[config.mk]
export PLATFORM = asap7
export DESIGN_NAME = val2_shift_pipe
export DESIGN_NICKNAME = d
export VERILOG_FILES = /design/src/rtl/val2_shift_pipe.sv
export SDC_FILE = /design/constraint.sdc
export NUM_CORES = 1
export LEC_CHECK = 0
export BUFFER_PORTS_ARGS = -buffer_cell BUFx2_ASAP7_75t_R
export CAP_MARGIN = 20
export CORE_MARGIN = 1
export CORE_UTILIZATION = 39
export CORNER = WC
export CTS_CLUSTER_DIAMETER = 15
export DETAILED_ROUTE_END_ITERATION = 16
export GPL_ROUTABILITY_DRIVEN = 0
export PLACE_DENSITY = 0.65
export RECOVER_POWER = 100
export SYNTH_ARGS = -nofsm -noshare
export SYNTH_HDL_FRONTEND = slang
export SYNTH_SLANG_ARGS = --single-unit
[constraint.sdc]
# times in ps, capacitances in fF
create_clock -name clk -period 730 [get_ports clk]
set_input_delay 36.5 -clock clk [delete_from_list [all_inputs] [get_ports clk]]
set_output_delay 36.5 -clock clk [all_outputs]
set_load 1 [all_outputs]
[src/rtl/val2_shift_pipe.sv]
// Val2 operand generator with ARM shifter carry-out for the EXE stage.
// One (PIPE=1) or two (PIPE=2) register stages behind a valid/ready handshake with flush.
module val2_shift_pipe #(
    parameter int unsigned DATA_W = 32,
    parameter int unsigned PIPE   = 1,
    parameter int unsigned TAG_W  = 4
) (
    input  logic              clk,
    input  logic              rst_n,
    input  logic              flush,
    input  logic              in_valid,
    output logic              in_ready,
    input  logic              in_mem,
    input  logic              in_imm,
    input  logic              in_reg_shift,
    input  logic [11:0]       in_shift_op,
    input  logic [DATA_W-1:0] in_rm,
    input  logic [7:0]        in_rs,
    input  logic              in_carry,
    input  logic [TAG_W-1:0]  in_tag,
    output logic              out_valid,
    input  logic              out_ready,
    output logic [DATA_W-1:0] out_val2,
    output logic              out_carry,
    output logic [TAG_W-1:0]  out_tag
);
    typedef enum logic [1:0] {MODE_MEM, MODE_IMM, MODE_SHIFT} mode_e;
    typedef enum logic [1:0] {SH_LSL, SH_LSR, SH_ASR, SH_ROR} shtype_e;

    // Returns {carry, val2}. Right shifts by >= DATA_W yield zero, which covers the
    // reg-amount LSL/LSR saturation cases without separate range decoding.
    function automatic logic [DATA_W:0] shift_eval(
        input mode_e             mode,
        input shtype_e           ty,
        input logic [7:0]        amt,
        input logic              by_reg,
        input logic [DATA_W-1:0] opnd,
        input logic              cin
    );
        logic [DATA_W-1:0] v;
        logic [DATA_W-1:0] t;
        logic              c;
        logic              msb;
        int unsigned       a;
        int unsigned       r;
        a   = 32'(amt);
        r   = a % DATA_W;
        msb = opnd[DATA_W-1];
        v   = opnd;
        c   = cin;
        t   = '0;
        case (mode)
            MODE_MEM: begin
                v = opnd;
            end
            MODE_IMM: begin
                v = (opnd >> a) | (opnd << (DATA_W - a));
                if (a != 0) c = v[DATA_W-1];
            end
            default: begin
                if (a == 0) begin
                    if (!by_reg) begin
                        case (ty)
                            SH_LSL: v = opnd;
                            SH_LSR: begin v = '0;              c = msb;     end
                            SH_ASR: begin v = {DATA_W{msb}};   c = msb;     end
                            default: begin v = {cin, opnd[DATA_W-1:1]}; c = opnd[0]; end
                        endcase
                    end
                end else begin
                    case (ty)
                        SH_LSL: begin
                            v = opnd << a;
                            t = opnd >> (DATA_W - a);
                            c = t[0];
                        end
                        SH_LSR: begin
                            v = opnd >> a;
                            t = opnd >> (a - 1);
                            c = t[0];
                        end
                        SH_ASR: begin
                            if (a >= DATA_W) begin
                                v = {DATA_W{msb}};
                                c = msb;
                            end else begin
                                v = $signed(opnd) >>> a;
                                t = opnd >> (a - 1);
                                c = t[0];
                            end
                        end
                        default: begin
                            if (r == 0) begin
                                v = opnd;
                                c = msb;
                            end else begin
                                v = (opnd >> r) | (opnd << (DATA_W - r));
                                t = opnd >> (r - 1);
                                c = t[0];
                            end
                        end
                    endcase
                end
            end
        endcase
        return {c, v};
    endfunction

    mode_e             dec_mode;
    shtype_e           dec_type;
    logic [7:0]        dec_amt;
    logic              dec_reg;
    logic [DATA_W-1:0] dec_opnd;
    logic              unused_so4;

    assign unused_so4 = in_shift_op[4];

    always_comb begin
        dec_mode = MODE_SHIFT;
        dec_type = shtype_e'(in_shift_op[6:5]);
        dec_amt  = in_reg_shift ? in_rs : {3'b000, in_shift_op[11:7]};
        dec_reg  = in_reg_shift;
        dec_opnd = in_rm;
        if (in_mem) begin
            dec_mode = MODE_MEM;
            dec_reg  = 1'b0;
            dec_amt  = '0;
            dec_opnd = {{(DATA_W-12){in_shift_op[11]}}, in_shift_op};
        end else if (in_imm) begin
            dec_mode = MODE_IMM;
            dec_reg  = 1'b0;
            dec_amt  = {3'b000, in_shift_op[11:8], 1'b0};
            dec_opnd = {{(DATA_W-8){1'b0}}, in_shift_op[7:0]};
        end
    end

    logic              out_valid_q;
    logic [DATA_W-1:0] out_val2_q;
    logic              out_carry_q;
    logic [TAG_W-1:0]  out_tag_q;
    logic              out_can_load;
    logic              out_load;

    logic              feed_valid;
    mode_e             feed_mode;
    shtype_e           feed_type;
    logic [7:0]        feed_amt;
    logic              feed_reg;
    logic [DATA_W-1:0] feed_opnd;
    logic              feed_cin;
    logic [TAG_W-1:0]  feed_tag;
    logic [DATA_W:0]   result_d;

    assign out_can_load = !out_valid_q || out_ready;
    assign out_load     = feed_valid && out_can_load && !flush;

    if (PIPE == 2) begin : g_pipe2
        logic              s1_valid_q;
        mode_e             s1_mode_q;
        shtype_e           s1_type_q;
        logic [7:0]        s1_amt_q;
        logic              s1_reg_q;
        logic [DATA_W-1:0] s1_opnd_q;
        logic              s1_cin_q;
        logic [TAG_W-1:0]  s1_tag_q;

        assign in_ready = !flush && (!s1_valid_q || out_can_load);

        always_ff @(posedge clk or negedge rst_n) begin
            if (!rst_n) begin
                s1_valid_q <= 1'b0;
                s1_mode_q  <= MODE_MEM;
                s1_type_q  <= SH_LSL;
                s1_amt_q   <= '0;
                s1_reg_q   <= 1'b0;
                s1_opnd_q  <= '0;
                s1_cin_q   <= 1'b0;
                s1_tag_q   <= '0;
            end else if (flush) begin
                s1_valid_q <= 1'b0;
            end else if (in_valid && in_ready) begin
                s1_valid_q <= 1'b1;
                s1_mode_q  <= dec_mode;
                s1_type_q  <= dec_type;
                s1_amt_q   <= dec_amt;
                s1_reg_q   <= dec_reg;
                s1_opnd_q  <= dec_opnd;
                s1_cin_q   <= in_carry;
                s1_tag_q   <= in_tag;
            end else if (out_load) begin
                s1_valid_q <= 1'b0;
            end
        end

        assign feed_valid = s1_valid_q;
        assign feed_mode  = s1_mode_q;
        assign feed_type  = s1_type_q;
        assign feed_amt   = s1_amt_q;
        assign feed_reg   = s1_reg_q;
        assign feed_opnd  = s1_opnd_q;
        assign feed_cin   = s1_cin_q;
        assign feed_tag   = s1_tag_q;
    end else begin : g_pipe1
        assign in_ready   = !flush && out_can_load;
        assign feed_valid = in_valid;
        assign feed_mode  = dec_mode;
        assign feed_type  = dec_type;
        assign feed_amt   = dec_amt;
        assign feed_reg   = dec_reg;
        assign feed_opnd  = dec_opnd;
        assign feed_cin   = in_carry;
        assign feed_tag   = in_tag;
    end

    assign result_d = shift_eval(feed_mode, feed_type, feed_amt, feed_reg, feed_opnd, feed_cin);

    always_ff @(posedge clk or negedge rst_n) begin
        if (!rst_n) begin
            out_valid_q <= 1'b0;
            out_val2_q  <= '0;
            out_carry_q <= 1'b0;
            out_tag_q   <= '0;
        end else if (flush) begin
            out_valid_q <= 1'b0;
        end else if (out_load) begin
            out_valid_q <= 1'b1;
            out_val2_q  <= result_d[DATA_W-1:0];
            out_carry_q <= result_d[DATA_W];
            out_tag_q   <= feed_tag;
        end else if (out_ready) begin
            out_valid_q <= 1'b0;
        end
    end

    assign out_valid = out_valid_q;
    assign out_val2  = out_val2_q;
    assign out_carry = out_carry_q;
    assign out_tag   = out_tag_q;
endmodule

[asap7_excerpts/config.mk]
# Some lines of asap7/config.mk
# The design's config.mk overrides what is set with ?=.
export DONT_USE_CELLS          = *x1p*_ASAP7* *xp*_ASAP7*
export DONT_USE_CELLS          += SDF* ICG*
export IO_PLACER_H             ?= M4
export IO_PLACER_V             ?= M5
export MIN_ROUTING_LAYER       ?= M2
export MIN_CLK_ROUTING_LAYER   ?= M4
export MAX_ROUTING_LAYER       ?= M7
[asap7_excerpts/tech.lef]
# Some lines of asap7/lef/asap7_tech_1x_201209.lef
LAYER M1
  TYPE ROUTING ;
  DIRECTION VERTICAL ;
  PITCH 0.036 ;
  WIDTH 0.018 ;
END M1
LAYER M2
  TYPE ROUTING ;
  DIRECTION HORIZONTAL ;
  WIDTH 0.018 ;
  PITCH 0.045 0.036 ;
END M2
LAYER M3
  TYPE ROUTING ;
  DIRECTION VERTICAL ;
  PITCH 0.036 ;
  WIDTH 0.018 ;
END M3
LAYER M4
  TYPE ROUTING ;
  DIRECTION HORIZONTAL ;
  PITCH 0.048 ;
  WIDTH 0.024 ;
END M4
LAYER M5
  TYPE ROUTING ;
  DIRECTION VERTICAL ;
  PITCH 0.048 ;
  WIDTH 0.024 ;
END M5
LAYER M6
  TYPE ROUTING ;
  DIRECTION HORIZONTAL ;
  PITCH 0.064 ;
  WIDTH 0.032 ;
END M6
LAYER M7
  TYPE ROUTING ;
  DIRECTION VERTICAL ;
  PITCH 0.064 ;
  WIDTH 0.032 ;
  TYPE ROUTING ;
  DIRECTION VERTICAL ;
END M7
# Some lines of asap7/lef/asap7sc7p5t_28_R_1x_220121a.lef
SITE asap7sc7p5t
  CLASS CORE ;
  SIZE 0.054 BY 0.270 ;
END asap7sc7p5t
[asap7_excerpts/setRC.tcl]
# Some lines of asap7/setRC.tcl
# kohm/um and fF/um, for estimates until the routed wires are extracted.
set_layer_rc -layer M2 -resistance 4.62311E-02 -capacitance 1.84542E-01
set_layer_rc -layer M3 -resistance 3.63251E-02 -capacitance 1.53955E-01
set_layer_rc -layer M4 -resistance 2.03083E-02 -capacitance 1.89434E-01
set_layer_rc -layer M5 -resistance 1.93005E-02 -capacitance 1.71593E-01
set_layer_rc -layer M6 -resistance 1.18619E-02 -capacitance 1.76146E-01
set_layer_rc -layer M7 -resistance 1.25311E-02 -capacitance 1.47030E-01
set_wire_rc -signal -resistance 3.23151E-02 -capacitance 1.73323E-01
set_wire_rc -clock -resistance 5.13971E-02 -capacitance 1.44549E-01
[asap7_excerpts/cells.lib]
/* Excerpt of the cell library that the flow read, with its values unchanged. It holds, for a
   selection of cell families, the type with the most instances after synthesis (run 1). It also
   covers part of the worst setup path after synthesis (run 1). Delay tables are given for some arcs
   of that path, cut to the rows and columns near its slews and loads. Of an arc's conditions, only
   those that set its delay on the path are kept. All files have the units and conditions of the
   first. Everything else is left out. */
/* asap7/lib/NLDM/asap7sc7p5t_AO_RVT_SS_nldm_211120.lib.gz */
library (asap7sc7p5t_AO_RVT_SS_nldm_211120) {
  delay_model : table_lookup;
  capacitive_load_unit (1,ff);
  leakage_power_unit : "1pW";
  time_unit : "1ps";
  voltage_unit : "1V";
  input_threshold_pct_fall : 50;
  input_threshold_pct_rise : 50;
  nom_temperature : 100;
  nom_voltage : 0.63;
  output_threshold_pct_fall : 50;
  output_threshold_pct_rise : 50;
  slew_lower_threshold_pct_fall : 10;
  slew_lower_threshold_pct_rise : 10;
  slew_upper_threshold_pct_fall : 90;
  slew_upper_threshold_pct_rise : 90;
  operating_conditions (PVT_0P63V_100C) {
    process : 1;
    temperature : 100;
    voltage : 0.63;
  }
  lu_table_template (delay_template_7x7_x1) {
    variable_1 : input_net_transition;
    variable_2 : total_output_net_capacitance;
  }
  cell (AO21x1_ASAP7_75t_R) {
    area : 0.08748;
    leakage_power () {
      value : 1595.57;
    }
    pin (Y) {
      direction : output;
      function : "(A1 * A2) + (B)";
      max_capacitance : 46.08;
    }
    pin (A1) {
      direction : input;
      capacitance : 0.514506;
      rise_capacitance : 0.514506;
      fall_capacitance : 0.50706;
    }
    pin (A2) {
      direction : input;
      capacitance : 0.528252;
      rise_capacitance : 0.528014;
      fall_capacitance : 0.528252;
    }
    pin (B) {
      direction : input;
      capacitance : 0.529141;
      rise_capacitance : 0.525341;
      fall_capacitance : 0.529141;
    }
  }
  cell (AO221x1_ASAP7_75t_R) {
    area : 0.1458;
    pin (Y) {
      direction : output;
      function : "(A1 * A2) + (B1 * B2) + (C)";
      max_capacitance : 46.08;
      timing () {
        related_pin : "C";
        timing_sense : positive_unate;
        timing_type : combinational;
        when : "(A1 * !A2 * B1 * !B2)";
        cell_fall (delay_template_7x7_x1) {
          index_1 ("5, 10, 20, 40");
          index_2 ("0.72, 1.44, 2.88");
          values ( \
            "44.5211, 50.0708, 59.1052", \
            "45.744, 51.2952, 60.3548", \
            "47.9478, 53.4969, 62.5718", \
            "52.3965, 57.9364, 67.005" \
          );
        }
      }
    }
    pin (A1) {
      direction : input;
      capacitance : 0.437155;
      rise_capacitance : 0.434319;
      fall_capacitance : 0.437155;
    }
    pin (A2) {
      direction : input;
      capacitance : 0.404668;
      rise_capacitance : 0.403759;
      fall_capacitance : 0.404668;
    }
    pin (B1) {
      direction : input;
      capacitance : 0.483656;
      rise_capacitance : 0.483545;
      fall_capacitance : 0.483656;
    }
    pin (B2) {
      direction : input;
      capacitance : 0.451061;
      rise_capacitance : 0.451061;
      fall_capacitance : 0.44697;
    }
    pin (C) {
      direction : input;
      capacitance : 0.447895;
      rise_capacitance : 0.443705;
      fall_capacitance : 0.447895;
    }
  }
  cell (AO33x2_ASAP7_75t_R) {
    area : 0.1458;
    pin (Y) {
      direction : output;
      function : "(A1 * A2 * A3) + (B1 * B2 * B3)";
      max_capacitance : 92.16;
      timing () {
        related_pin : "B3";
        timing_sense : positive_unate;
        timing_type : combinational;
        when : "(A1 * A2 * !A3 * B1 * B2)";
        cell_fall (delay_template_7x7_x1) {
          index_1 ("20, 40");
          index_2 ("1.44, 2.88");
          values ( \
            "65.7306, 72.3679", \
            "71.5746, 78.1977" \
          );
        }
      }
    }
    pin (A1) {
      direction : input;
      capacitance : 0.457158;
      rise_capacitance : 0.454522;
      fall_capacitance : 0.457158;
    }
    pin (A2) {
      direction : input;
      capacitance : 0.395074;
      rise_capacitance : 0.395074;
      fall_capacitance : 0.392174;
    }
    pin (A3) {
      direction : input;
      capacitance : 0.428775;
      rise_capacitance : 0.428775;
      fall_capacitance : 0.424403;
    }
    pin (B1) {
      direction : input;
      capacitance : 0.49015;
      rise_capacitance : 0.49015;
      fall_capacitance : 0.490097;
    }
    pin (B2) {
      direction : input;
      capacitance : 0.432394;
      rise_capacitance : 0.432394;
      fall_capacitance : 0.427358;
    }
    pin (B3) {
      direction : input;
      capacitance : 0.453133;
      rise_capacitance : 0.453133;
      fall_capacitance : 0.447244;
    }
  }
}
/* asap7/lib/NLDM/asap7sc7p5t_INVBUF_RVT_SS_nldm_220122.lib.gz */
library (asap7sc7p5t_INVBUF_RVT_SS_nldm_211120) {
  lu_table_template (delay_template_7x7_x1) {
    variable_1 : input_net_transition;
    variable_2 : total_output_net_capacitance;
  }
  cell (BUFx12f_ASAP7_75t_R) {
    area : 0.26244;
    pin (Y) {
      direction : output;
      function : "A";
      max_capacitance : 368.64;
      timing () {
        related_pin : "A";
        timing_sense : positive_unate;
        timing_type : combinational;
        cell_fall (delay_template_7x7_x1) {
          index_1 ("5, 10, 20, 40");
          index_2 ("5.76, 11.52");
          values ( \
            "23.6918, 27.183", \
            "25.4986, 28.969", \
            "29.0593, 32.5401", \
            "35.9052, 39.4659" \
          );
        }
      }
    }
    pin (A) {
      direction : input;
      capacitance : 2.17579;
      rise_capacitance : 2.17579;
      fall_capacitance : 2.17482;
    }
  }
  cell (BUFx2_ASAP7_75t_R) {
    area : 0.0729;
    leakage_power () {
      value : 1885.9;
    }
    pin (Y) {
      direction : output;
      function : "A";
      max_capacitance : 92.16;
    }
    pin (A) {
      direction : input;
      capacitance : 0.5065;
      rise_capacitance : 0.5065;
      fall_capacitance : 0.506375;
    }
  }
}
/* asap7/lib/NLDM/asap7sc7p5t_OA_RVT_SS_nldm_211120.lib.gz */
library (asap7sc7p5t_OA_RVT_SS_nldm_211120) {
  lu_table_template (delay_template_7x7_x1) {
    variable_1 : input_net_transition;
    variable_2 : total_output_net_capacitance;
  }
  cell (OA211x2_ASAP7_75t_R) {
    area : 0.11664;
    pin (Y) {
      direction : output;
      function : "(A1 * B * C) + (A2 * B * C)";
      max_capacitance : 92.16;
      timing () {
        related_pin : "B";
        timing_sense : positive_unate;
        timing_type : combinational;
        when : "(A1 * A2 * C)";
        cell_fall (delay_template_7x7_x1) {
          index_1 ("10, 20");
          index_2 ("1.44, 2.88, 5.76");
          values ( \
            "54.3689, 60.5942, 70.3764", \
            "57.5715, 63.7942, 73.5612" \
          );
        }
      }
    }
    pin (A1) {
      direction : input;
      capacitance : 0.452518;
      rise_capacitance : 0.450054;
      fall_capacitance : 0.452518;
    }
    pin (A2) {
      direction : input;
      capacitance : 0.481403;
      rise_capacitance : 0.481403;
      fall_capacitance : 0.480953;
    }
    pin (B) {
      direction : input;
      capacitance : 0.364942;
      rise_capacitance : 0.364942;
      fall_capacitance : 0.359935;
    }
    pin (C) {
      direction : input;
      capacitance : 0.375156;
      rise_capacitance : 0.375156;
      fall_capacitance : 0.368269;
    }
  }
  cell (OA21x2_ASAP7_75t_R) {
    area : 0.10206;
    leakage_power () {
      value : 2495.68;
    }
    pin (Y) {
      direction : output;
      function : "(A1 * B) + (A2 * B)";
      max_capacitance : 92.16;
    }
    pin (A1) {
      direction : input;
      capacitance : 0.513005;
      rise_capacitance : 0.508331;
      fall_capacitance : 0.513005;
    }
    pin (A2) {
      direction : input;
      capacitance : 0.542924;
      rise_capacitance : 0.542924;
      fall_capacitance : 0.542145;
    }
    pin (B) {
      direction : input;
      capacitance : 0.531608;
      rise_capacitance : 0.531608;
      fall_capacitance : 0.525547;
    }
  }
}
/* asap7/lib/NLDM/asap7sc7p5t_SIMPLE_RVT_SS_nldm_211120.lib.gz */
library (asap7sc7p5t_SIMPLE_RVT_SS_nldm_211120) {
  lu_table_template (delay_template_7x7_x1) {
    variable_1 : input_net_transition;
    variable_2 : total_output_net_capacitance;
  }
  cell (AND2x4_ASAP7_75t_R) {
    area : 0.1458;
    pin (Y) {
      direction : output;
      function : "(A * B)";
      max_capacitance : 184.32;
      timing () {
        related_pin : "A";
        timing_sense : positive_unate;
        timing_type : combinational;
        cell_fall (delay_template_7x7_x1) {
          index_1 ("5, 10, 20");
          index_2 ("2.88, 5.76, 11.52");
          values ( \
            "28.6154, 33.2683, 41.2069", \
            "30.2668, 34.9419, 42.8763", \
            "33.8165, 38.4801, 46.4199" \
          );
        }
      }
    }
    pin (A) {
      direction : input;
      capacitance : 0.952813;
      rise_capacitance : 0.952813;
      fall_capacitance : 0.933266;
    }
    pin (B) {
      direction : input;
      capacitance : 0.914873;
      rise_capacitance : 0.914334;
      fall_capacitance : 0.914873;
    }
  }
  cell (OR4x1_ASAP7_75t_R) {
    area : 0.10206;
    pin (Y) {
      direction : output;
      function : "(A) + (B) + (C) + (D)";
      max_capacitance : 46.08;
      timing () {
        related_pin : "D";
        timing_sense : positive_unate;
        timing_type : combinational;
        cell_fall (delay_template_7x7_x1) {
          index_1 ("10, 20");
          index_2 ("0.72, 1.44");
          values ( \
            "57.9101, 64.2198", \
            "59.705, 66.0229" \
          );
        }
      }
    }
    pin (A) {
      direction : input;
      capacitance : 0.553988;
      rise_capacitance : 0.553988;
      fall_capacitance : 0.55117;
    }
    pin (B) {
      direction : input;
      capacitance : 0.50988;
      rise_capacitance : 0.503481;
      fall_capacitance : 0.50988;
    }
    pin (C) {
      direction : input;
      capacitance : 0.505853;
      rise_capacitance : 0.497947;
      fall_capacitance : 0.505853;
    }
    pin (D) {
      direction : input;
      capacitance : 0.524946;
      rise_capacitance : 0.515291;
      fall_capacitance : 0.524946;
    }
  }
}
# == The excerpt's cells in the synthesized netlist (run 1) ==
# synth_cells_by_type
lib_cell,count,area_um2
AO21x1,241,21.083
BUFx2,152,11.081
OA21x2,150,15.309
AO221x1,100,14.580
OA211x2,98,11.431
OR4x1,20,2.041
AO33x2,6,0.875
BUFx12f,2,0.525
AND2x4,2,0.292
other types (40),951,109.671
total,1722,186.886

# == Cell delays on the worst setup path before layout (run 1) ==
# No wires, ideal clock.
# synth_launch
kind,input to register
port_arrival_ps,36.5
# synth_path_arcs
lib_cell,arc,edge_in_out,in_slew_ps,fanout,load_cap_fF,cell_delay_ps,t_out_ps
BUFx12f,A to Y,fall to fall,0.0,7,6.94,22.6,59.1
BUFx12f,A to Y,fall to fall,13.8,10,5.87,26.9,86.0
AND2x4,A to Y,fall to fall,12.9,6,4.35,33.7,119.7
BUFx6f,A to Y,fall to fall,18.6,10,5.29,31.1,150.9
AO21x2,B to Y,fall to fall,16.3,6,2.97,46.8,197.7
OR3x1,C to Y,fall to fall,25.5,4,2.37,58.7,256.4
AO33x2,B3 to Y,fall to fall,35.0,1,0.45,65.5,321.9
AO221x1,C to Y,fall to fall,19.6,4,1.92,56.5,378.4
OA21x2,A2 to Y,fall to fall,31.0,3,1.68,44.5,422.9
AO221x1,A1 to Y,fall to fall,19.2,1,0.52,45.5,468.3
OR4x1,D to Y,fall to fall,17.4,1,0.36,56.1,524.4
OA211x2,B to Y,fall to fall,18.6,1,1.12,55.7,580.1
BUFx6f,A to Y,fall to fall,22.9,1,0.52,27.0,607.2
# synth_path_end
arrival_time_ps,607.2
t_required_ps,719.4
setup_slack_ps,112.3

==> results.md, run 1 <==
* Nets at about 1900
* Post-synthesis register bit count at 38
* Post-synthesis compound-gate area fraction at 0.560
* Final period util at 0.984
* Final WS setup at 11.5 ps
* Startpoint Class: input port
* NetSw at ~0.25 mW
* TritonRoute pass-1 iters at 6
* CTS Buf Count at 5
* GR Layer Usage M3 at 0.298
* Worst Path Required at 770 ps
* Buffers on Ports at approximately 100
* Status: finished, final reports clean
* Utilization after layout at 0.422
* FFs w/ async S/R, synth at 1.00
* Finished Layout Cells at between 1500 and 2000
* Vias per inst at roughly 11
* Chip Width at between 20 and 25 um
* Fin Clk Skew at 2.72 ps
* Crit path capture type: register
* Sequential power share at 0.118
* Leakage power at between 2000 and 2500 nW
* Core Box Area at between 400 and 500 um^2
* Adder and majority gate portion of the synthesized area at 0
* Clock Power Share at 0.087
* Vias in the first global route at approximately 18000
* Area share of xor/xnor cells in the synthesized design at 0.00273
* CTS H-tree depth at 2
* Placed cells at slightly below 2000
* Crit-path max FO at 21
* Slew HR at 0.243
* Main synth FF type: DFFASRHQNx1
* Simple-Gate Fraction of Synth Area at 0.265
* Gate power share at 0.794
* M4 GRT Util at 0.119
* Chip Height at roughly 24 um
* CTS clk-pin slew, worst paths at approximately 24 ps
* Slew @ Worst Pin at ~240 ps
* Tot GR Track Use at 0.168
* Cell Int Power at roughly 0.26 mW
* Seq/Total Area, Yosys at 0.0771
* Clk sinks at 38
* Final WL at ~8.5 mm
* DP Worst Slack at -20.7 ps
* Area leader, netlist: AO21x1
* Power per cell area at about 2600 nW/um^2
* M3 WL at around 3.4 mm
* Synth area leaders: AO21x1, OA21x2, AO221x1
* Synth-to-Final Area Change at 6.51%
* Gates resized, CTS repair at 0
* Syn Area/Cell at about 0.11 um^2
* Antenna cell count at 0
* Routed wl M4 at between 2 and 2.5 mm
* Clock buffer depth at 2
* Final hold vios at 0
* Busiest grt layer: M2
* Grt M2 use at 0.351
* Yosys warns at 1
* Hpwl dp at about 7 mm
* Residual DRC at 0
* Maximum VDD drop at between 1.5 and 2 mV
* Share of cells above drive strength 1 at 0.415
* Cell Area, Synth at 187 um^2
* Main combinational cell family by area after synthesis: compound AO/OA/AOI/OAI gates
* Drt wl/cell at 4.26 um
* Root Buffer: BUFx8
* Total I/O pin count at around 100
* Worst-Skew Late Latency at around 70 ps
* Final Setup Violations at 0
* First-iteration detailed-routing DRC count at around 1100
* Starting Density at 0.397
* Max-slew violation count at 0
* Routed M2 length at ~2.2 mm
* Largest net degree at the start of global routing at 45
* Top cells by count, synth: AO21x1, BUFx2, OA21x2
* Remaining Overflow, GRT at 0
* RSZ-0062 raised after global routing: no
* Max cap viols at 0
* CTS tree: done
* Worst Path Arrival at around 760 ps
* Area share of the largest cell type after synthesis at 0.113
* Antenna-violating nets left at 0
* Worst hold path class: in -> reg
* Most frequent cell after synthesis: AO21x1
* DIE AREA at 571 um^2
* Rows at 80
* F_max at around 1400 MHz
* Sw frac at 0.482
* Min Tclk post-route at 718 ps
* Cells after Synth at 1722
* First-pass GRT wire length at 11.5 mm
* Critical path class: in -> reg
* DR vias at 21900
* Synth cell types at slightly below 50
[cell usage in the layout (no fill, tap or decap), types with 29 or more instances in the layout]
master / count
AND2x2: 131
AND3x1: 120
AO21x1: 241
AO221x1: 100
AO22x1: 29
AO32x1: 76
BUFx2: 212
DFFASRHQNx1: 38
INVx1: 62
NAND2x1: 51
OA211x2: 98
OA21x2: 150
OAI21x1: 43
OR2x2: 39
OR3x1: 126
TIEHIx1: 38
[worst max-delay path, stage by stage]
cell and delay (ps):
BUFx2 50, NOR2x2 73, BUFx2 80, AO21x1 66
BUFx3 76, AND2x2 84, AO21x1 78, OA21x2 48
OA21x2 31, AO221x1 45, AO211x2 45, AO32x1 35
[flip-flops by register name, indices dropped and copies added (netlist names)]
signal and cells:
out_val2 32, out_valid 1, out_tag 4, out_carry 1
[what timing repair did]
action                    4_1_cts  5_1_grt
hold buffers                    3        0
setup buffers                   0        0
hold endpoints to repair       12        0
[kinds of logic after synthesis]
family,count (synthesis)
other,1
xor gates and xnor gates,3
DFF,38
AOI/OAI and AO/OA,882
buffers and inverters,250
and+or+nand+nor,548
[layer usage]
| metal | part of all wire | vias to the layer above |
|---|---|---|
| M4 | 0.25 | 677 |
| M5 | 0.068 | 90 |
| M7 | 0.0018 | - |
| M6 | 0.013 | 8 |
| M3 | 0.41 | 3408 |
| M2 | 0.26 | 10700 |
| M1 | - | 6955 |
[final timing paths]
path	start	endpoint	slack (ps)	depth (start not counted)
max in group asynchronous	rst_n	out_val2[14]	639	3
worst min register to register	out_val2[0]	out_val2[0]	85	1
worst max register to register	out_valid	out_val2[13]	195	7
worst max-delay path	in_mem	out_val2[23]	12	12
worst min-delay path	out_ready	out_valid	14	3
min in group asynchronous	rst_n	out_val2[17]	17	3
[area by class of cell]
| cell class | instances | area, um^2 |
|---|---|---|
| clock buffers | 7 | 1.25 |
| clock inverters | 1 | 0.0875 |
| fillers | 2489 | 272 |
| inverters | 64 | 2.83 |
| multi-input cells | 1433 | 155 |
| flip-flops and latches | 38 | 14.4 |
| well taps | 160 | 4.67 |
| tie cells | 38 | 1.66 |
| repair buffers | 247 | 19.5 |
[metrics by stage]
step                      TNS, ps  hold WS (ps)  instance area [um^2]  power, mW
after floorplan                 0          8.25                   189      0.369
after global placement      -78.5          49.1                   198      0.452
after detailed placement     -114          49.2                   198      0.454
after CTS                       0          13.3                   199      0.499
after global routing            0          12.8                   199      0.519
final                           0          14.0                   199      0.515
[power by group through the flow]
stage,sequential [mW],clock [mW],combinational [mW]
after floorplan,0.0612,0,0.307
after global placement,0.0618,0,0.390
after detailed placement,0.0620,0,0.392
after CTS,0.0610,0.0449,0.393
after global routing,0.0615,0.0463,0.411
final,0.0609,0.0450,0.409
Power figures use the tool's default switching activity.
==> inputs of run 2 (changes only) <==
CORE_MARGIN = not set   (was 1)
GPL_TIMING_DRIVEN = 0   (was not set)
==> run 2 against run 1 <==
  * Setup slack worse by 9.9 ps
  * Utilization up 0.51 points
  * Flip-flop and latch count unchanged
  * Wire length up 12%
  * Critical path depth up 2
  * Clock skew up 0.95 ps
  * Critical path type unchanged
  * Highest routed layer unchanged
==> results.md, run 2 (synthesized netlist as in run 1, its figures left out) <==
* Power per cell area at 2560 nW/um^2 (-1.0%)
* Remaining Overflow, GRT at 0 (unchanged)
* NetSw at 0.254 mW (+2.4%)
* Tot GR Track Use at 0.188 (+0.0203)
* TritonRoute pass-1 iters at 6 (unchanged)
* Critical Path Sink: out_val2[6]
* Fin Clk Skew at 3.68 ps (+0.950 ps)
* Slew HR at 0.211 (-0.0328)
* Hpwl dp at 7.70 mm (+13%)
* Residual DRC at 0 (unchanged)
* R2R setup slack at 180 ps (-15 ps)
* Final WL at 9.45 mm (+12%)
* Core Box Area at 471 um^2 (unchanged)
* Final period util at 0.998 (+0.0135)
* Post-DP Area at 201 um^2 (+1.5%)
* Chip Height at 23.9 um (unchanged)
* Most common cell after layout, fill and taps aside: BUFx2
* Worst hold path class: in -> reg
* Post-route setup TNS at 0 ps (unchanged)
* Max cap viols at 0 (unchanged)
* Chip Width at 23.9 um (unchanged)
* Depth of the most critical reg-to-reg path at 8 (+1)
* Antenna cell count at 0 (unchanged)
* Leakage power at 2200 nW (+1.5%)
* CTS H-tree depth at 2 (unchanged)
* Min Tclk post-route at 728 ps (+9.88 ps)
* Cell Int Power at 0.259 mW (-2.0%)
* Largest register FFs at 32 (unchanged)
* Synth-to-Final Area Change at 7.79%
* First-iteration detailed-routing DRC count at 1146 (+7.2%)
* Maximum VDD drop at 2.31 mV (+34%)
* RSZ-0062 raised after global routing: no
* Final Setup Violations at 0 (unchanged)
* Slew @ Worst Pin at 253 ps (+10.5 ps)
* Finished Layout Cells at 2028 (+2.0%)
* Worst-Skew Late Latency at 68 ps (about the same)
* Max-slew violation count at 0 (unchanged)
* Final Cell Area at 201 um^2 (+1.2%)
* Placed cells at 2020 (+2.2%)
* Most frequent cells in the layout: BUFx2, AO21x1, OA21x2, AND2x2, OR3x1
* Sw frac at 0.493 (+0.0107)
* CTS Buf Count at 5 (unchanged)
* Largest net degree at the start of global routing at 39 (-13%)
* Crit-path max FO at 10 (-52%)
* F_max at 1370 MHz (-1.4%)
* Root Buffer: BUFx8
* Starting Density at 0.397 (unchanged)
* Drt wl/cell at 4.66 um (+9.4%)
* Gate power share at 0.813 (+0.019)
* CTS tree: done
* Clock Power Share at 0.069 (-0.018)
* DIE AREA at 571 um^2 (unchanged)
* Status: finished, final reports clean
* First-pass GRT wire length at 12.6 mm (+9.3%)
* Power Total at 0.516 mW (+0.14%)
* Sequential power share at 0.118 (about the same)
* Worst Path Arrival at 766 ps (+8 ps)
* CTS clk-pin slew, worst paths at 22 ps (about the same)
* Total I/O pin count at 104 (unchanged)
* Nets at 1933 (+2.2%)
* Worst R2R End: out_val2[15]
* Clock buffer depth at 2 (unchanged)
* Antenna-violating nets left at 0 (unchanged)
* Vias in the first global route at 18300 (+4.1%)
* Crit path launch: in_reg_shift
* Hold slack at 13.8 ps (-0.272 ps)
* Gates resized, CTS repair at 0 (unchanged)
* Startpoint Class: input port
* Clk sinks at 38 (unchanged)
* Final hold vios at 0 (unchanged)
* Share of cells above drive strength 1 at 0.427 (+0.0120)
* Buffers on Ports at 101 (-1.9%)
* Worst r2r src: out_valid
* DR vias at 22700 (+3.7%)
* Crit path capture type: register
* Critical path class: in -> reg
* Worst Path Required at 768 ps (-2 ps)
* Rows at 80 (unchanged)
* Vias per inst at 11.2 (+1.6%)
[run 2: cell count changes in the layout (fill, tap and decap cells not counted), sizes merged]
cell  delta
BUF     +40
[run 2: cell type report]
type                            instances  area [um^2]
Buffer                                186         14.8
Clock buffer                            6        0.948
Clock inverter                          1       0.0875
Fill cell                            2472          270
Inverter                               64         2.81
Multi-Input combinational cell       1433          155
Sequential cell                        38         14.4
Tap cell                              160         4.67
Tie cell                               38         1.66
Timing Repair Buffer                  102         7.44
[run 2: what timing repair did]
item	4_1_cts	5_1_grt
hold buffers	1	0
endpoints found under the setup margin	0	0
setup buffers	0	0
hold endpoints to repair	1	0
[run 2: power groups by stage]
| stage | combinational, mW | sequential [mW] | clock (mW) |
|---|---|---|---|
| finish | 0.419 | 0.0610 | 0.0356 |
| global route | 0.420 | 0.0615 | 0.0376 |
| detailed placement | 0.401 | 0.0620 | 0 |
| floorplan | 0.307 | 0.0612 | 0 |
| CTS | 0.402 | 0.0611 | 0.0363 |
| global placement | 0.400 | 0.0619 | 0 |
[run 2: layer usage]
| metal | global-route usage | part of all wire | routed length, um |
|---|---|---|---|
| M2 | 0.371 | 0.26 | 2420 |
| M3 | 0.321 | 0.39 | 3690 |
| M4 | 0.136 | 0.24 | 2230 |
| M5 | 0.0958 | 0.092 | 872 |
| M6 | 0.0186 | 0.020 | 185 |
| M7 | 0.00813 | 0.0055 | 52 |
[run 2: worst min-delay path by stage]
stage          depth (start not counted)  slack, ps   endpoint      start
6_report                               3         14  out_valid  out_ready
5_1_grt                                3         14  out_valid  out_ready
4_1_cts                                3         12  out_valid  out_ready
3_5_place_dp                           3         76  out_valid      flush
3_3_place_gp                           3         75  out_valid      flush
2_1_floorplan                          0          8  out_carry      rst_n
[run 2: through the flow]
stage | setup WS, ps | utilization
floorplan | 112 | -
global placement | -41.3 | 0.426
detailed placement | -37.4 | 0.426
CTS | 34.3 | 0.428
global route | 6.72 | 0.428
finish | 1.67 | 0.428
[run 2: worst max-delay path, cell delays in order]
cell and delay (ps):
BUFx2 32, INVx1 24, BUFx6f 39, OR4x1 60, BUFx2 51, AND2x4 46
BUFx2 61, AO31x2 60, NAND2x1 43, AND3x1 95, AND2x2 73, AND3x1 60
AO211x2 43, OA22x2 32
==> inputs of run 3 (changes only) <==
clock period = 740 ps   (was 730 ps; I/O delays follow)
==> run 3 against run 2 <==
  * Hold slack lost 11 ps
  * Utilization is essentially flat
  * Combinational power shrank 1%
  * First-iteration DRC count shrank 4.9%
  * Clock-buffer cell count is the same
  * Sequential share of layout area is essentially flat
  * Largest cell class unchanged
  * Critical path depth is the same
  * Clock skew is essentially flat
==> results.md, run 3 (synthesized netlist as in run 1, its figures left out) <==
* CTS H-tree depth at 2 (unchanged)
* Most common cell after layout, fill and taps aside: BUFx2
* Maximum VDD drop at 2.28 mV (-1.4%)
* Rows at 80 (unchanged)
* DIE AREA at 571 um^2 (unchanged)
* DP Worst Slack at -27.9 ps (+9.50 ps)
* Final hold vios at 0 (unchanged)
* Slew HR at 0.211 (+0.000747)
* First-iteration detailed-routing DRC count at 1090 (-4.9%)
* First-pass GRT wire length at 12.6 mm (unchanged)
* Min Tclk post-route at approximately 730 ps
* Share of cells above drive strength 1 at 0.426 (-0.000842)
* Clock buffer depth at 2 (unchanged)
* Starting Density at 0.397 (unchanged)
* CTS Buf Count at 5 (unchanged)
* Startpoint Class: input port
* Hpwl dp at 7.70 mm (unchanged)
* Worst Path Required at 800 ps (+33 ps)
* Placed cells at 2020 (unchanged)
* Finished Layout Cells at 2027 (-0.049%)
* Chip Height at 23.9 um (unchanged)
* Buffers on Ports at 101 (unchanged)
* Fin Clk Skew at 3.66 ps (-0.0105 ps)
* Total I/O pin count at 104 (unchanged)
* Post-CTS Repair Setup Buffers at 0 (unchanged)
* Min-Delay Startpoint: flush
* Hold path depth at 3 (unchanged)
* Crit path capture type: register
* Final WL at 9.47 mm (+0.26%)
* Crit-path max FO at 10 (unchanged)
* DR vias at 22900 (+0.84%)
* Antenna cell count at 0 (unchanged)
* Depth of the most critical reg-to-reg path at 8 (unchanged)
* Leakage power at 2200 nW (about the same)
* Nets at 1932 (-0.052%)
* Worst Path Arrival at 793 ps (+27 ps)
* TritonRoute pass-1 iters at 8 (+2)
* Vias per inst at 11.3 (+0.89%)
* Tot GR Track Use at 0.188 (unchanged)
* Final Setup Violations at 0 (unchanged)
* Max-slew violation count at 0 (unchanged)
* Reg area at 14.4 um^2 (unchanged)
* Drt wl/cell at 4.67 um (+0.31%)
* Final WS setup at 7.12 ps (+5.45 ps)
* Worst-Skew Late Latency at 68 ps (about the same)
* Final period util at 0.990
* Core Box Area at 471 um^2 (unchanged)
* CTS clk-pin slew, worst paths at 22 ps (about the same)
* Largest net degree at the start of global routing at 39 (unchanged)
* Gates resized, CTS repair at 0 (unchanged)
* Worst Hold Path EP: out_valid
* Power Total at 0.509 mW (-1.3%)
* CTS tree: done
* Largest register FFs at 32 (unchanged)
* Area of the multi-input gates at 155 um^2 (about the same)
* Synth-to-Final Area Change at 7.74% (about the same)
* Worst hold path class: in -> reg
* R2R setup slack at 194 ps (+14 ps)
* Worst R2R End: out_val2[15]
* Most frequent cells in the layout: BUFx2, AO21x1, OA21x2, AND2x2, OR3x1
* Chip Width at 23.9 um (unchanged)
* Vias in the first global route at 18200 (-0.038%)
* Antenna-violating nets left at 0 (unchanged)
* Remaining Overflow, GRT at 0 (unchanged)
* Status: finished, final reports clean
* # fillers at 2475 (+0.12%)
* Worst r2r src: out_valid
* Max cap viols at 0 (unchanged)
* Root Buffer: BUFx8
* Residual DRC at 0 (unchanged)
* Cts hold-fix bufs at 0 (-1)
* Critical path class: in -> reg
* Power per cell area at 2530 nW/um^2 (-1.2%)
* Post-route setup TNS at 0 ps (unchanged)
* F_max at between 1000 and 1500 MHz
* RSZ-0062 raised after global routing: no
* Clk sinks at 38 (unchanged)
* Slew @ Worst Pin at 252 ps (-0.239 ps)
## run 3: per-stage QoR
step | cell area, um^2 | utilization | hold slack (ps)
2_1_floorplan | 189 | - | 8.75
3_3_place_gp | 201 | 0.426 | 75.3
3_5_place_dp | 201 | 0.426 | 76.6
4_1_cts | 202 | 0.428 | 0.239
5_1_grt | 201 | 0.427 | 2.83
6_report | 201 | 0.427 | 2.36
## run 3: critical path: stages
cell,delay [ps]
BUFx2,32
INVx1,24
BUFx6f,39
OR4x1,60
BUFx2,51
AND2x4,46
BUFx2,62
BUFx2,72
BUFx2,63
BUFx2,62
OA211x2,57
OR5x1,82
OA211x2,56
OA22x2,41
## run 3: worst max path at each step
stage	from	slack [ps]	endpoint
floorplan	in_mem	122	out_val2[19]
global placement	in_imm	-32	out_val2[9]
detailed placement	in_imm	-28	out_val2[9]
CTS	in_imm	44	out_val2[9]
global route	in_reg_shift	13	out_val2[19]
finish	in_reg_shift	7	out_val2[26]
## run 3: layout make-up
class                           instances  area share
Buffer                                186      0.0732
Clock buffer                            6     0.00471
Clock inverter                          1    0.000434
Inverter                               64      0.0140
Multi-Input combinational cell       1433       0.768
Sequential cell                        38      0.0715
Tap cell                              160      0.0232
Tie cell                               38     0.00825
Timing Repair Buffer                  101      0.0366
## run 3: where the power goes
| part | leakage, nW | internal (mW) | switching (mW) |
|---|---|---|---|
| sequential | 97.0 | 0.0561 | 0.00396 |
| combinational | 2090 | 0.180 | 0.232 |
| clock | 18.9 | 0.0195 | 0.0156 |
## run 3: per-layer routing
layer	wire length [um]	track usage
M5	930	0.0957
M7	51	0.00813
M3	3670	0.321
M4	2220	0.136
M6	215	0.0186
M2	2380	0.371
